$ cat config.mk
export PLATFORM = ihp-sg13g2
export DESIGN_NAME = mem_bus_arbiter_flat
export DESIGN_NICKNAME = d
export VERILOG_FILES = /design/src/rtl/mem_bus_arbiter_pkg.sv /design/src/rtl/mem_bus_arbiter_if.sv /design/src/rtl/mem_bus_arbiter_timer.sv /design/src/rtl/mem_bus_arbiter.sv /design/src/flat_wrapper.sv
export SDC_FILE = /design/constraint.sdc
export NUM_CORES = 1
export LEC_CHECK = 0
export BUFFER_PORTS_ARGS = -buffer_cell sg13g2_buf_1
export CORE_ASPECT_RATIO = 0.8
export CORE_MARGIN = 20
export CORE_UTILIZATION = 34
export CTS_BUF_LIST = sg13g2_buf_16
export DETAILED_ROUTE_END_ITERATION = 10
export PLACE_DENSITY = 0.9
export SKIP_CTS_REPAIR_TIMING = 1
export SLEW_MARGIN = 40
export SYNTH_ARGS = -nofsm -noshare
export SYNTH_HDL_FRONTEND = slang
export SYNTH_SLANG_ARGS = --single-unit
$ cat constraint.sdc
create_clock -name clock -period 1.1 [get_ports clock]
set_clock_uncertainty 0.1 [all_clocks]
set_input_delay 0.055 -clock clock [delete_from_list [all_inputs] [get_ports clock]]
set_output_delay 0.055 -clock clock [all_outputs]
set_load 0.1 [all_outputs]
$ cat src/rtl/mem_bus_arbiter_pkg.sv
// Shared widths, ownership state encoding and default doorbell addresses for the
// CPU/IOP memory-port arbiter.
package mem_bus_arbiter_pkg;

    localparam int ADDR_W = 17;
    localparam int DATA_W = 32;
    localparam int BE_W   = 4;

    // Byte lane 0 is the most significant lane, so it lives in the top enable bit.
    localparam int BYTE0 = BE_W - 1;

    localparam logic [ADDR_W-1:0] DEF_CPU_DOORBELL = 17'h20;
    localparam logic [ADDR_W-1:0] DEF_IOP_DOORBELL = 17'h21;

    typedef enum logic [1:0] {
        CPU_OWN    = 2'd0,
        GAP_TO_IOP = 2'd1,
        IOP_OWN    = 2'd2,
        GAP_TO_CPU = 2'd3
    } arb_state_t;

    function automatic logic is_doorbell(input logic [ADDR_W-1:0] addr,
                                         input logic [BE_W-1:0]   be,
                                         input logic [ADDR_W-1:0] bell);
        return be[BYTE0] && (addr == bell);
    endfunction

    // Down-counter width large enough for both the gap and the watchdog reload values.
    function automatic int timer_width(input int gap, input int limit);
        int m;
        m = (gap > limit) ? gap : limit;
        return (m <= 2) ? 1 : $clog2(m);
    endfunction

endpackage

$ cat src/rtl/mem_bus_arbiter_if.sv
// Bus bundle between the two masters, the arbiter and Memory.
// master = the environment side (CPU, IOP, Memory); slave = the arbiter.
interface mem_bus_arbiter_if;
    import mem_bus_arbiter_pkg::*;

    logic [ADDR_W-1:0] cpu_address;
    logic [DATA_W-1:0] cpu_data_out;
    logic [BE_W-1:0]   cpu_write_en;
    logic [ADDR_W-1:0] iop_address;
    logic [DATA_W-1:0] iop_data_out;
    logic [BE_W-1:0]   iop_write_en;
    logic [DATA_W-1:0] mem_data_out;

    logic [ADDR_W-1:0] mem_address;
    logic [DATA_W-1:0] mem_data_in;
    logic [BE_W-1:0]   mem_write_en;
    logic [DATA_W-1:0] rd_data;
    logic              cpu_active;
    logic              iop_active;
    logic              bus_error;
    logic              watchdog_fired;

    modport master (
        output cpu_address, cpu_data_out, cpu_write_en,
        output iop_address, iop_data_out, iop_write_en,
        output mem_data_out,
        input  mem_address, mem_data_in, mem_write_en, rd_data,
        input  cpu_active, iop_active, bus_error, watchdog_fired
    );

    modport slave (
        input  cpu_address, cpu_data_out, cpu_write_en,
        input  iop_address, iop_data_out, iop_write_en,
        input  mem_data_out,
        output mem_address, mem_data_in, mem_write_en, rd_data,
        output cpu_active, iop_active, bus_error, watchdog_fired
    );

endinterface

$ cat src/rtl/mem_bus_arbiter_timer.sv
// Loadable down-counter shared by the handoff drain gap and the IOP watchdog.
// Load wins over decrement; the count saturates at zero.
module mem_bus_arbiter_timer #(
    parameter int W = 8
) (
    input  logic         clock,
    input  logic         reset,
    input  logic         i_load,
    input  logic [W-1:0] i_load_val,
    input  logic         i_dec,
    output logic         o_zero
);

    logic [W-1:0] r_count;

    always_ff @(posedge clock) begin
        if (reset) begin
            r_count <= '0;
        end else if (i_load) begin
            r_count <= i_load_val;
        end else if (i_dec && (r_count != '0)) begin
            r_count <= r_count - W'(1);
        end
    end

    assign o_zero = (r_count == '0);

endmodule

$ cat src/rtl/mem_bus_arbiter.sv
// Owner of the single memory port shared by CPU and IOP; ownership moves on doorbell
// writes with a drain gap between owners. Optional IOP watchdog: define ARB_WATCHDOG_EN.
module mem_bus_arbiter
    import mem_bus_arbiter_pkg::*;
#(
    parameter logic [ADDR_W-1:0] CPU_DOORBELL   = DEF_CPU_DOORBELL,
    parameter logic [ADDR_W-1:0] IOP_DOORBELL   = DEF_IOP_DOORBELL,
    parameter int                GAP_CYCLES     = 1,
    parameter int                WATCHDOG_LIMIT = 256
) (
    input  logic               clock,
    input  logic               reset,
    mem_bus_arbiter_if.slave   bus,
    output arb_state_t         o_state
);

    localparam int              TMR_W    = timer_width(GAP_CYCLES, WATCHDOG_LIMIT);
    localparam logic [TMR_W-1:0] GAP_LOAD = TMR_W'(GAP_CYCLES - 1);

    arb_state_t       r_state;
    logic             r_cpu_active;
    logic             r_iop_active;
    logic             r_bus_error;

    logic             w_cpu_bell;
    logic             w_iop_bell;
    logic             w_violation;
    logic             w_tmr_zero;
    logic             w_tmr_load;
    logic             w_tmr_dec;
    logic [TMR_W-1:0] w_tmr_val;

`ifdef ARB_WATCHDOG_EN
    localparam logic [TMR_W-1:0] WD_LOAD = TMR_W'(WATCHDOG_LIMIT - 1);
    logic             r_wd_fired;
`endif

    assign w_cpu_bell = is_doorbell(bus.cpu_address, bus.cpu_write_en, CPU_DOORBELL);
    assign w_iop_bell = is_doorbell(bus.iop_address, bus.iop_write_en, IOP_DOORBELL);

    // Whoever is not the owner must keep its enables low; during a gap nobody owns the bus.
    assign w_violation = ((r_state != CPU_OWN) && (bus.cpu_write_en != '0)) ||
                         ((r_state != IOP_OWN) && (bus.iop_write_en != '0));

    // A load of N-1 on entry gives N cycles in the state before the timer reads zero.
    always_comb begin
        w_tmr_load = 1'b0;
        w_tmr_dec  = 1'b0;
        w_tmr_val  = GAP_LOAD;
        case (r_state)
            CPU_OWN: begin
                w_tmr_load = w_cpu_bell;
            end
            GAP_TO_IOP: begin
                w_tmr_dec = !w_tmr_zero;
`ifdef ARB_WATCHDOG_EN
                if (w_tmr_zero) begin
                    w_tmr_load = 1'b1;
                    w_tmr_val  = WD_LOAD;
                end
`endif
            end
            IOP_OWN: begin
`ifdef ARB_WATCHDOG_EN
                w_tmr_load = w_iop_bell || w_tmr_zero;
                w_tmr_dec  = !w_iop_bell && !w_tmr_zero;
`else
                w_tmr_load = w_iop_bell;
`endif
            end
            GAP_TO_CPU: begin
                w_tmr_dec = !w_tmr_zero;
            end
            default: begin
                w_tmr_load = 1'b0;
            end
        endcase
    end

    mem_bus_arbiter_timer #(
        .W (TMR_W)
    ) u_timer (
        .clock      (clock),
        .reset      (reset),
        .i_load     (w_tmr_load),
        .i_load_val (w_tmr_val),
        .i_dec      (w_tmr_dec),
        .o_zero     (w_tmr_zero)
    );

    always_ff @(posedge clock) begin
        if (reset) begin
            r_state      <= CPU_OWN;
            r_cpu_active <= 1'b1;
            r_iop_active <= 1'b0;
            r_bus_error  <= 1'b0;
`ifdef ARB_WATCHDOG_EN
            r_wd_fired   <= 1'b0;
`endif
        end else begin
            if (w_violation) begin
                r_bus_error <= 1'b1;
            end
            case (r_state)
                CPU_OWN: begin
                    if (w_cpu_bell) begin
                        r_state      <= GAP_TO_IOP;
                        r_cpu_active <= 1'b0;
                    end
                end
                GAP_TO_IOP: begin
                    if (w_tmr_zero) begin
                        r_state      <= IOP_OWN;
                        r_iop_active <= 1'b1;
                    end
                end
                IOP_OWN: begin
                    // A doorbell in the limit cycle is a normal handoff, not a watchdog event.
                    if (w_iop_bell) begin
                        r_state      <= GAP_TO_CPU;
                        r_iop_active <= 1'b0;
                    end
`ifdef ARB_WATCHDOG_EN
                    else if (w_tmr_zero) begin
                        r_state      <= GAP_TO_CPU;
                        r_iop_active <= 1'b0;
                        r_wd_fired   <= 1'b1;
                    end
`endif
                end
                GAP_TO_CPU: begin
                    if (w_tmr_zero) begin
                        r_state      <= CPU_OWN;
                        r_cpu_active <= 1'b1;
                    end
                end
                default: begin
                    r_state      <= CPU_OWN;
                    r_cpu_active <= 1'b1;
                    r_iop_active <= 1'b0;
                end
            endcase
        end
    end

    // Memory port mux is purely a function of the registered owner; gaps drive zeros.
    always_comb begin
        bus.mem_address  = '0;
        bus.mem_data_in  = '0;
        bus.mem_write_en = '0;
        case (r_state)
            CPU_OWN: begin
                bus.mem_address  = bus.cpu_address;
                bus.mem_data_in  = bus.cpu_data_out;
                bus.mem_write_en = bus.cpu_write_en;
            end
            IOP_OWN: begin
                bus.mem_address  = bus.iop_address;
                bus.mem_data_in  = bus.iop_data_out;
                bus.mem_write_en = bus.iop_write_en;
            end
            default: begin
                bus.mem_address = '0;
            end
        endcase
        if (reset) begin
            bus.mem_write_en = '0;
        end
    end

    assign bus.rd_data    = bus.mem_data_out;
    assign bus.cpu_active = r_cpu_active;
    assign bus.iop_active = r_iop_active;
    assign bus.bus_error  = r_bus_error;
`ifdef ARB_WATCHDOG_EN
    assign bus.watchdog_fired = r_wd_fired;
`else
    assign bus.watchdog_fired = 1'b0;
`endif
    assign o_state = r_state;

endmodule

$ cat src/flat_wrapper.sv
// flat-port wrapper written by rule: the top's interface ports become plain ports
module mem_bus_arbiter_flat import mem_bus_arbiter_pkg::*;
#(
    parameter logic [ADDR_W-1:0] CPU_DOORBELL   = DEF_CPU_DOORBELL,
    parameter logic [ADDR_W-1:0] IOP_DOORBELL   = DEF_IOP_DOORBELL,
    parameter int                GAP_CYCLES     = 1,
    parameter int                WATCHDOG_LIMIT = 256
)
  (clock, reset, o_state, bus_cpu_address, bus_cpu_data_out, bus_cpu_write_en, bus_iop_address, bus_iop_data_out, bus_iop_write_en, bus_mem_data_out, bus_mem_address, bus_mem_data_in, bus_mem_write_en, bus_rd_data, bus_cpu_active, bus_iop_active, bus_bus_error, bus_watchdog_fired);
  mem_bus_arbiter_if bus_i ();
  input  logic clock;
  input  logic reset;
  output arb_state_t o_state;
  input wire logic [$bits(bus_i.cpu_address)-1:0] bus_cpu_address;
  input wire logic [$bits(bus_i.cpu_data_out)-1:0] bus_cpu_data_out;
  input wire logic [$bits(bus_i.cpu_write_en)-1:0] bus_cpu_write_en;
  input wire logic [$bits(bus_i.iop_address)-1:0] bus_iop_address;
  input wire logic [$bits(bus_i.iop_data_out)-1:0] bus_iop_data_out;
  input wire logic [$bits(bus_i.iop_write_en)-1:0] bus_iop_write_en;
  input wire logic [$bits(bus_i.mem_data_out)-1:0] bus_mem_data_out;
  output wire logic [$bits(bus_i.mem_address)-1:0] bus_mem_address;
  output wire logic [$bits(bus_i.mem_data_in)-1:0] bus_mem_data_in;
  output wire logic [$bits(bus_i.mem_write_en)-1:0] bus_mem_write_en;
  output wire logic [$bits(bus_i.rd_data)-1:0] bus_rd_data;
  output wire logic [$bits(bus_i.cpu_active)-1:0] bus_cpu_active;
  output wire logic [$bits(bus_i.iop_active)-1:0] bus_iop_active;
  output wire logic [$bits(bus_i.bus_error)-1:0] bus_bus_error;
  output wire logic [$bits(bus_i.watchdog_fired)-1:0] bus_watchdog_fired;
  assign bus_i.cpu_address = bus_cpu_address;
  assign bus_i.cpu_data_out = bus_cpu_data_out;
  assign bus_i.cpu_write_en = bus_cpu_write_en;
  assign bus_i.iop_address = bus_iop_address;
  assign bus_i.iop_data_out = bus_iop_data_out;
  assign bus_i.iop_write_en = bus_iop_write_en;
  assign bus_i.mem_data_out = bus_mem_data_out;
  assign bus_mem_address = bus_i.mem_address;
  assign bus_mem_data_in = bus_i.mem_data_in;
  assign bus_mem_write_en = bus_i.mem_write_en;
  assign bus_rd_data = bus_i.rd_data;
  assign bus_cpu_active = bus_i.cpu_active;
  assign bus_iop_active = bus_i.iop_active;
  assign bus_bus_error = bus_i.bus_error;
  assign bus_watchdog_fired = bus_i.watchdog_fired;
  mem_bus_arbiter #(.CPU_DOORBELL(CPU_DOORBELL), .IOP_DOORBELL(IOP_DOORBELL), .GAP_CYCLES(GAP_CYCLES), .WATCHDOG_LIMIT(WATCHDOG_LIMIT)) u_core (.clock(clock), .reset(reset), .bus(bus_i), .o_state(o_state));
endmodule
Word level (Yosys, flattened, before mapping)
Index checks and enable logic that the tools add are counted.
Word-level totals
  logic and storage cells: 52
  input port bits: 140
  output and inout port bits: 91
  bits in registers: 13
Cells by class
  reduce and logical (&&, ||, !) cells: 20
  $add $sub $neg: 1
  eq/ne operators: 10
  mux-type cells: 16
Operators by type and width (number)
  $pmux 32 s2: 1
  $eq 17x6->1 const B: 2
  $pmux 17 s2: 1
  $logic_not 8->1: 1
  $mux 2: 4
  $ne 2x1->1 const B: 4
  $pmux 2 s4: 1
  $pmux 4 s2: 1
  $reduce_bool 4->1: 2
  $reduce_bool 8->1: 1
  $sub 8x1->8 const B: 1
  $pmux 1 s2: 3
  $reduce_and 3->1: 2
  $reduce_bool 2->1: 3
  $logic_and 1x1->1: 5
  $eq 2x2->1 const B: 2
  $mux 1: 4
  $mux 4: 1
  $reduce_and 4->1: 1
  $reduce_or 2->1: 2
  $eq 2x1->1 const B: 1
  $logic_not 2->1: 1
  $ne 2x2->1 const B: 1
  $logic_not 1->1: 1
  $logic_or 1x1->1: 1

Logic depth before layout (Yosys ltp)
Gate-level depths: netlist of run 1.
  word-level depth: 4
  gate-level depth with buffers: 5
  mapped depth without buffers: 4

Cells and area by module
From an unflattened synthesis of run 1, not the netlist that was laid out.
Unflattened totals
  cell total of the unflattened synthesis: 329
  area total of the unflattened synthesis: 3333.0 µm²
By module, submodules not included
  mem_bus_arbiter: times used 1, sequential area each 244.9 µm², area an instance 2420.4 µm², cells each 266
  mem_bus_arbiter_timer: times used 1, sequential area each 391.9 µm², area an instance 912.6 µm², cells each 63

Least setup slack after synthesis of run 1
Ideal clock, no wire load.
  kind: reg-to-output
  start point: register u_core.r_state[0] (netlist: u_core.o_state[0])
  end point: output bus_mem_write_en[2]
  arrival: 1.875 ns
  cell stages (with the launch flop): 5
  required time: 0.945 ns
  slack: -0.930 ns
  buffers on the path: 3
  path through: dfrbpq_1 buf_1 buf_1 buf_1 nor3_1
On the way
  word-level cells in the longest chain between the ends: 3
  elaborated cells between the ends (all ways): 4
  those cells by class: eq/ne (1); mux (2); reduce/logical (1)
RTL lines
  start, declared: RTL line mem_bus_arbiter.sv:20  | arb_state_t r_state;
  start signal, assigned: RTL line mem_bus_arbiter.sv:93  | r_state <= CPU_OWN;
  start signal, assigned: RTL line mem_bus_arbiter.sv:107  | r_state <= GAP_TO_IOP;
  start signal, assigned: RTL line mem_bus_arbiter.sv:113  | r_state <= IOP_OWN;
  $eq 2x2->1 / $logic_not 2->1 (equally long branches): RTL line mem_bus_arbiter.sv:151  | case (r_state)
  $pmux 4 s2 (*): RTL line mem_bus_arbiter.sv:151
  $mux 4 (*): RTL line mem_bus_arbiter.sv:166  | if (reset) begin
  end, declared: RTL line flat_wrapper.sv:23  | output wire logic [$bits(bus_i.mem_write_en)-1:0] bus_mem_write_en;
Mark *: on every way between the ends. The rest lies on a longest branch, timed or not.

Worst setup path after layout of run 1
  start point: register u_core.r_state[1] (netlist: u_core.o_state[1])
  end point: output bus_mem_data_in[26]
On the way
  word-level cells in the longest chain between the ends: 2
  elaborated cells between the ends (all ways): 3
  those cells by class: eq/ne (1); mux (1); reduce/logical (1)
RTL lines
  $eq 2x2->1 / $logic_not 2->1 (equally long branches): RTL line mem_bus_arbiter.sv:151
  $pmux 32 s2 (*): RTL line mem_bus_arbiter.sv:151
  end, declared: RTL line flat_wrapper.sv:22  | output wire logic [$bits(bus_i.mem_data_in)-1:0] bus_mem_data_in;
Marks and branches as above.

==> results of run 1 <==
## cell families (layout without fill, tap and decap cells)
kind of cell	after synthesis	count (layout)	synth area share, %
AND/OR/NAND/NOR	172	172	47.6
flip-flops	13	13	19.6
buffers and inverters	60	232	13.1
other	2	14	0.447
multiplexers	1	1	0.558
XOR/XNOR	1	1	0.447
AO/OA/AOI/OAI	65	65	18.2
## layout make-up
cell class / instances / area, sq um
flip-flops and latches: 13 / 640
clock buffers: 3 / 136
inverters: 6 / 32.7
multi-input cells: 239 / 2570
repair buffers: 222 / 2930
fillers: 400 / 2640
tie cells: 14 / 102
clock inverters: 1 / 5.44
## synthesized netlist by cell type
cell type  instances
nor4_1            16
a22oi_1            1
nand2b_1          54
buf_1             53
tiehi              1
or2_1              1
nand3_1            6
nand2_1           52
dfrbpq_1          13
or4_1              1
nor4_2             2
o21ai_1            4
and2_1             3
inv_1              6
nor3_1             7
nor2b_1            7
tielo              1
or3_1              1
xnor2_1            1
buf_2              1
or4_2              1
and4_1             2
a21oi_1           60
mux2_1             1
and3_1             2
nor2_1            11
nand4_1            5
nand3b_1           1
## through the flow
stage               utilization [%]  setup TNS, ns  setup WS (ns)
floorplan                         -          -7.56         -0.170
global placement               64.6              0         0.0415
detailed placement             64.6       -0.00598       -0.00598
CTS                            66.2          -1.53        -0.0980
global route                   70.9         -0.456        -0.0503
finish                         70.9        -0.0111        -0.0111
## registers in the layout, indices dropped and copies added, names as in the netlist
signal / cells
u_core.bus.bus_error: 1
u_core.bus.cpu_active: 1
u_core.bus.iop_active: 1
u_core.o_state: 2
u_core.u_timer.r_count: 8
## worst max-delay path, stage by stage, from the launching register on
cell and delay, ns:
dfrbpq_2 0.22, buf_8 0.10, buf_16 0.08, buf_16 0.07, nand2b_2 0.11, a21oi_2 0.11, buf_8 0.14
## metal layers
| metal | global-route usage (%) | vias to the layer above | share of wire, % |
|---|---|---|---|
| Metal5 | 0 | - | 0 |
| Metal4 | 0.149 | 0 | 5.6 |
| Metal3 | 13.2 | 138 | 41 |
| Metal2 | 25.3 | 1269 | 53 |
| Metal1 | - | 1388 | - |
## worst max-delay path by stage
stage	start	end
after floorplan	u_core.o_state[1]$_SDFFE_PP0P_	bus_mem_write_en[2]
after global placement	u_core.o_state[1]$_SDFFE_PP0P_	u_core.u_timer.r_count[5]$_SDFFE_PP0P_
after detailed placement	u_core.u_timer.r_count[2]$_SDFFE_PP0P_	u_core.u_timer.r_count[5]$_SDFFE_PP0P_
after CTS	u_core.o_state[1]$_SDFFE_PP0P_	bus_mem_address[13]
after global routing	u_core.o_state[1]$_SDFFE_PP0P_	bus_mem_data_in[26]
final	u_core.o_state[1]$_SDFFE_PP0P_	bus_mem_data_in[26]
## power groups by stage
stage	Sequential (mW)	Combinational [mW]	Clock [mW]
after detailed placement	0.643	0.835	0
after global placement	0.643	0.817	0
after CTS	0.638	0.837	0.528
final	0.638	0.840	0.526
after floorplan	0.650	0.689	0
after global routing	0.638	0.871	0.541
==> flow_summary.ini, run 1 <==
[critical_path]
r2r-end = u_core.u_timer.r_count[2]$_SDFFE_PP0P_
endpoint_kind = primary output
reg2reg_depth = 6
worst-setup-path-type = reg -> out
critPathArrivalTime_ns = 0.96
cp_max_fo = 6
worstSetupStartpointType = flip-flop
r2r_setup_slack_ns = 0.02
rr_startpoint = u_core.u_timer.r_count[1]$_SDFFE_PP0P_
worst-endpoint-required_ns = 0.94

[clock_network]
cts_tree = done
root_buffer = buf_16
clockBufferDepth = 2
clock-sinks = 13
cts_buffers = 3
h-tree-depth = 1
clock_latency_ns = 0.12
clkSlewWorstSetupHoldPaths_ns = 0.02

[die]
die_y_microns = 127
initial_core_util_pct = 35.9
rows = 22
die_w_microns = 149
dieArea_sq_mm = 0.0190
core_sq_mm = 0.00906
num_io_pins = 231
num_tap_cells = 0

[timing]
drv_fanout = 0
period_share_pct = 101
final_hold_viol_count = 0
maxSlewViolCount = 0
setup_violations = 1
slew_headroom_pct = 90.8
whs_ns = 0.0101
rsz0062_at_grt = yes
period_minus_slack_ns = 1.11
max_freq_mhz = 900
worst_slew_pin_slew_ns = 0.231
worst_slack_ns = -0.0111

[routing]
remaining_drc_errors = 0
drt-pass1-iter-count = 4
wire_per_inst_microns = 29.3
vias = 2795
vias_per_cell = 5.61
wl_metal3_mm = 5.98
wl_metal2_mm = 7.79
drt-total-wl_mm = 14.6
ant_nets = 0
drt_iter0_drc = 215
wl_metal4_microns = 811

[finish]
antenna_cells = 0
syn_to_final_growth_pct = 97.6
final_cell_mix = 128 x buf_1, 65 x buf_8, 51 x a21oi_2, 51 x nand2b_1, 44 x nand2_1
design_area_sq_mm = 0.00642
fin_cells = 498
layout-drive-gt1-share_pct = 35.3
finalNetCount = 639
final_common_cell = buf_1

[yosys]
ys_ff_latch = 13
yosysTopAreaCell = dfrbpq_1
synthTopCellsByArea = dfrbpq_1 20%, a21oi_1 17%, nand2b_1 15%
yosysWarnings = 1
avgSynthCellArea_sq_um = 10.3
synth_cell_types = 28
synthCells = 314
synth_area_sq_mm = 0.00325
synth_top_area_share_pct = 19.6
ys_seq_area_share_pct = 19.6

[global_route]
antenna_found_initial = 0
grt_pass1_wl_mm = 19.6
grt_usage_pct = 9.27
grt_pass1_vias = 2571
grt_max_degree = 9
grt_overflow = 0

[placement]
dp_cells = 487
dpl.hpwl_mm = 12.3
dpl_cell_area_sq_mm = 0.00586
portBuffers = 165
gp_routability_congestion = 0.629

[power_and_ir_drop]
p_int_mw = 1.35
power.share.combinational_pct = 41.9
p_seq_share_pct = 31.8
switching_share_pct = 32.8
switching_power_uw = 658
finalPower_mw = 2.00
p_leak_nw = 248
vdd_drop_max_mv = 2.39
power_density_mw_per_mm2 = 312
power.share.clock_pct = 26.2

[min_path]
min_from = bus_mem_data_out[10]
hp-class = in -> out
hold_depth = 0
min_to = bus_rd_data[10]

[outcome]
outcome = complete, but fails checks
violations = setup timing

[job]
drv_cap = 0
Power figures use the tool's default switching activity.
==> run 2: changes to the inputs <==
--- a/config.mk
+++ b/config.mk
@@ -5,13 +5,14 @@
 export SDC_FILE = /design/constraint.sdc
 export NUM_CORES = 1
 export LEC_CHECK = 0
+export ABC_AREA = 1
 export BUFFER_PORTS_ARGS = -buffer_cell sg13g2_buf_1
 export CORE_ASPECT_RATIO = 0.8
 export CORE_MARGIN = 20
-export CORE_UTILIZATION = 34
+export CORE_UTILIZATION = 32
 export CTS_BUF_LIST = sg13g2_buf_16
 export DETAILED_ROUTE_END_ITERATION = 10
-export PLACE_DENSITY = 0.9
+export PLACE_DENSITY = 0.89
 export SKIP_CTS_REPAIR_TIMING = 1
 export SLEW_MARGIN = 40
 export SYNTH_ARGS = -nofsm -noshare
==> run 2 against run 1 <==
The flow still finishes with violations (setup timing). Non-clock buffer count is 17 lower. Area after synthesis fell by 9.7%. Global-route usage is 0.53 points lower. Synthesized cell count down 0.32%. Sequential share of layout area grew 1.4 points. Critical path type unchanged. Clock power grew 3%. Sequential cell count unchanged. Sequential power is essentially flat. Setup slack worse by 0.028 ns. Cell area down 12%.
==> flow_summary.ini, run 2 <==
[critical_path]
reg2reg_depth = 6
worst-endpoint-required_ns = 0.94
endpoint_kind = primary output
worst-setup-path-type = reg -> out
rr_startpoint = u_core.u_timer.r_count[2]$_SDFFE_PP0P_
cp_max_fo = 8
crit_family = buffers and inverters
r2r_setup_slack_ns = -0.03
crit_cells = 7
critPathSlowestCell = dfrbpq_2
crit_buf_inv = 4
timing.critical_path.cells = inv_2 -> nor2_2 -> buf_2 -> buf_8 -> nand2_1 -> o21ai_1 -> buf_8
worstSetupStartpointType = flip-flop
cpMostUsedCell = buf_8
crit_path_max_incr_delay_ns = 0.20
crit_start = u_core.o_state[1]$_SDFFE_PP0P_
worstSetupEndpoint = bus_mem_address[10]
r2r-end = u_core.bus.iop_active$_SDFFE_PP0P_
critPathArrivalTime_ns = 0.98

[yosys]
yosysMostFrequentCell = nand2_1
ys_seq_area_share_pct = 21.7
synth_top_area_share_pct = 21.7
yosysWarnings = 1
yosysTopAreaCell = dfrbpq_1
synth_common_cells = 63 x nand2_1, 59 x inv_1, 53 x o21ai_1
synthTopCellsByArea = dfrbpq_1 22%, o21ai_1 16%, nand2_1 16%
synthCells = 313
ys_ff_latch = 13
avgSynthCellArea_sq_um = 9.38
synth_area_sq_mm = 0.00294
synth_cell_types = 23
synth_flop_cell = dfrbpq_1

[timing]
final_hold_viol_count = 0
period_minus_slack_ns = 1.14
max_freq_mhz = 878
setup_violations = 25
whs_ns = 0.0101
maxSlewViolCount = 0
slew_headroom_pct = 91.2
period_share_pct = 104
drv_fanout = 0
worst_slew_pin_slew_ns = 0.222
rsz0062_at_grt = yes
worst_slack_ns = -0.0394

[global_route]
antenna_found_initial = 0
grt_max_degree = 9
grt_pass1_vias = 2410
grt_usage_pct = 8.74
grt_pass1_wl_mm = 18.0
grt_overflow = 0

[routing]
drt-pass1-iter-count = 4
vias = 2502
remaining_drc_errors = 0
drt_iter0_drc = 104
wire_per_inst_microns = 26.5
drt-total-wl_mm = 13.0
vias_per_cell = 5.12
ant_nets = 0

[placement]
gp_routability_congestion = 0.614
dpl.hpwl_mm = 11.2
dpl_cell_area_sq_mm = 0.00501
portBuffers = 165
dp_cells = 470

[finish]
finalNetCount = 630
antenna_cells = 0
final_cell_mix = 127 x buf_1, 60 x buf_8, 58 x inv_1, 53 x o21ai_1, 34 x nand2_2
largest_reg_flops = 8
top_register = u_core.u_timer.r_count
final_common_cell = buf_1
fin_cells = 489
layout-drive-gt1-share_pct = 28.4
design_area_sq_mm = 0.00568
n_fill_cell = 451
syn_to_final_growth_pct = 93.4

[power_and_ir_drop]
p_int_mw = 1.32
switching_power_uw = 658
power.share.combinational_pct = 40.4
p_leak_nw = 231
power.share.clock_pct = 27.4
vdd_drop_max_mv = 4.53
switching_share_pct = 33.3
power_density_mw_per_mm2 = 349
p_seq_share_pct = 32.2

[outcome]
violations = setup timing
outcome = complete, but fails checks

[die]
die_y_microns = 126
num_io_pins = 231
core_sq_mm = 0.00846
dieArea_sq_mm = 0.0185
initial_core_util_pct = 34.7
die_w_microns = 147
num_tap_cells = 0
rows = 21

[clock_network]
clock_latency_ns = 0.12
cts_buffers = 3
h-tree-depth = 1
clock-sinks = 13
root_buffer = buf_16
clockBufferDepth = 2
clkSlewWorstSetupHoldPaths_ns = 0.02
cts_tree = done

[job]
drv_cap = 0

[min_path]
hp-class = in -> out
[run 2: changes by cell type in the layout (fill, tap and decap cells not counted), moves of 5 or more]
cell      before  now
a21oi_2       51    3
nor4_1        14    0
nor2_1        10   25
nand2_2        8   34
nand2_1       44   30
o21ai_1        4   53
inv_1          7   58
buf_2         19   12
buf_8         65   60
nand2b_1      51    3
nor2_2         1   10
[run 2: worst min path at each step]
stage,cells past startpoint,from,slack (ns),endpoint
floorplan,2,u_core.u_timer.r_count[7]$_SDFFE_PP0P_,0.17,u_core.u_timer.r_count[7]$_SDFFE_PP0P_
global placement,0,bus_mem_data_out[16],0.01,bus_rd_data[16]
detailed placement,0,bus_mem_data_out[16],0.01,bus_rd_data[16]
CTS,0,bus_mem_data_out[16],0.01,bus_rd_data[16]
global route,0,bus_mem_data_out[7],0.01,bus_rd_data[7]
finish,0,bus_mem_data_out[1],0.01,bus_rd_data[1]
[run 2: layer usage]
layer	part of all wire [%]	vias to the layer above	global-route usage [%]	wire, microns
Metal5	0	-	0	0
Metal4	3.4	0	0.226	435
Metal3	41	76	12.7	5320
Metal2	56	1150	23.4	7200
Metal1	-	1276	-	-
[run 2: cell type report]
cell class,instances,area (sq um),area share [%]
clock inverter,1,5.44,0.0958
sequential,13,644,11.3
tie,14,102,1.79
inverter,60,336,5.91
timing repair buffer,205,2660,46.8
multi-input combinational,193,1800,31.7
clock buffer,3,136,2.40
[run 2: kinds of logic after synthesis]
group / share of synthesized area [%]
and+or+nand+nor: 31.8
buffers and inverters: 22.5
AOI/OAI and AO/OA: 22.0
DFF: 21.7
xor gates and xnor gates: 1.48
other: 0.494
[run 2: power groups by stage]
stage | sequential (mW) | combinational [mW] | clock (mW)
floorplan | 0.649 | 0.651 | 0
global placement | 0.642 | 0.779 | 0
detailed placement | 0.642 | 0.791 | 0
CTS | 0.638 | 0.793 | 0.547
global route | 0.638 | 0.831 | 0.560
finish | 0.638 | 0.799 | 0.543
[run 2: worst register-to-register path, stage delays in order (launching register included)]
cell,delay (ns)
dfrbpq_2,0.19
nor3_2,0.12
buf_1,0.12
nand3_1,0.15
nor2b_2,0.11
nand3_1,0.11
a21oi_1,0.10
[run 2: stage by stage]
step | power (mW) | TNS [ns] | worst slack (ns) | utilization (%)
floorplan | 1.30 | -26.34 | -0.548 | -
global placement | 1.42 | 0 | 0.0263 | 59.3
detailed placement | 1.43 | -0.135 | -0.0235 | 59.3
CTS | 1.98 | -5.10 | -0.166 | 60.9
global route | 2.03 | -3.28 | -0.0935 | 67.1
finish | 1.98 | -0.417 | -0.0394 | 67.1
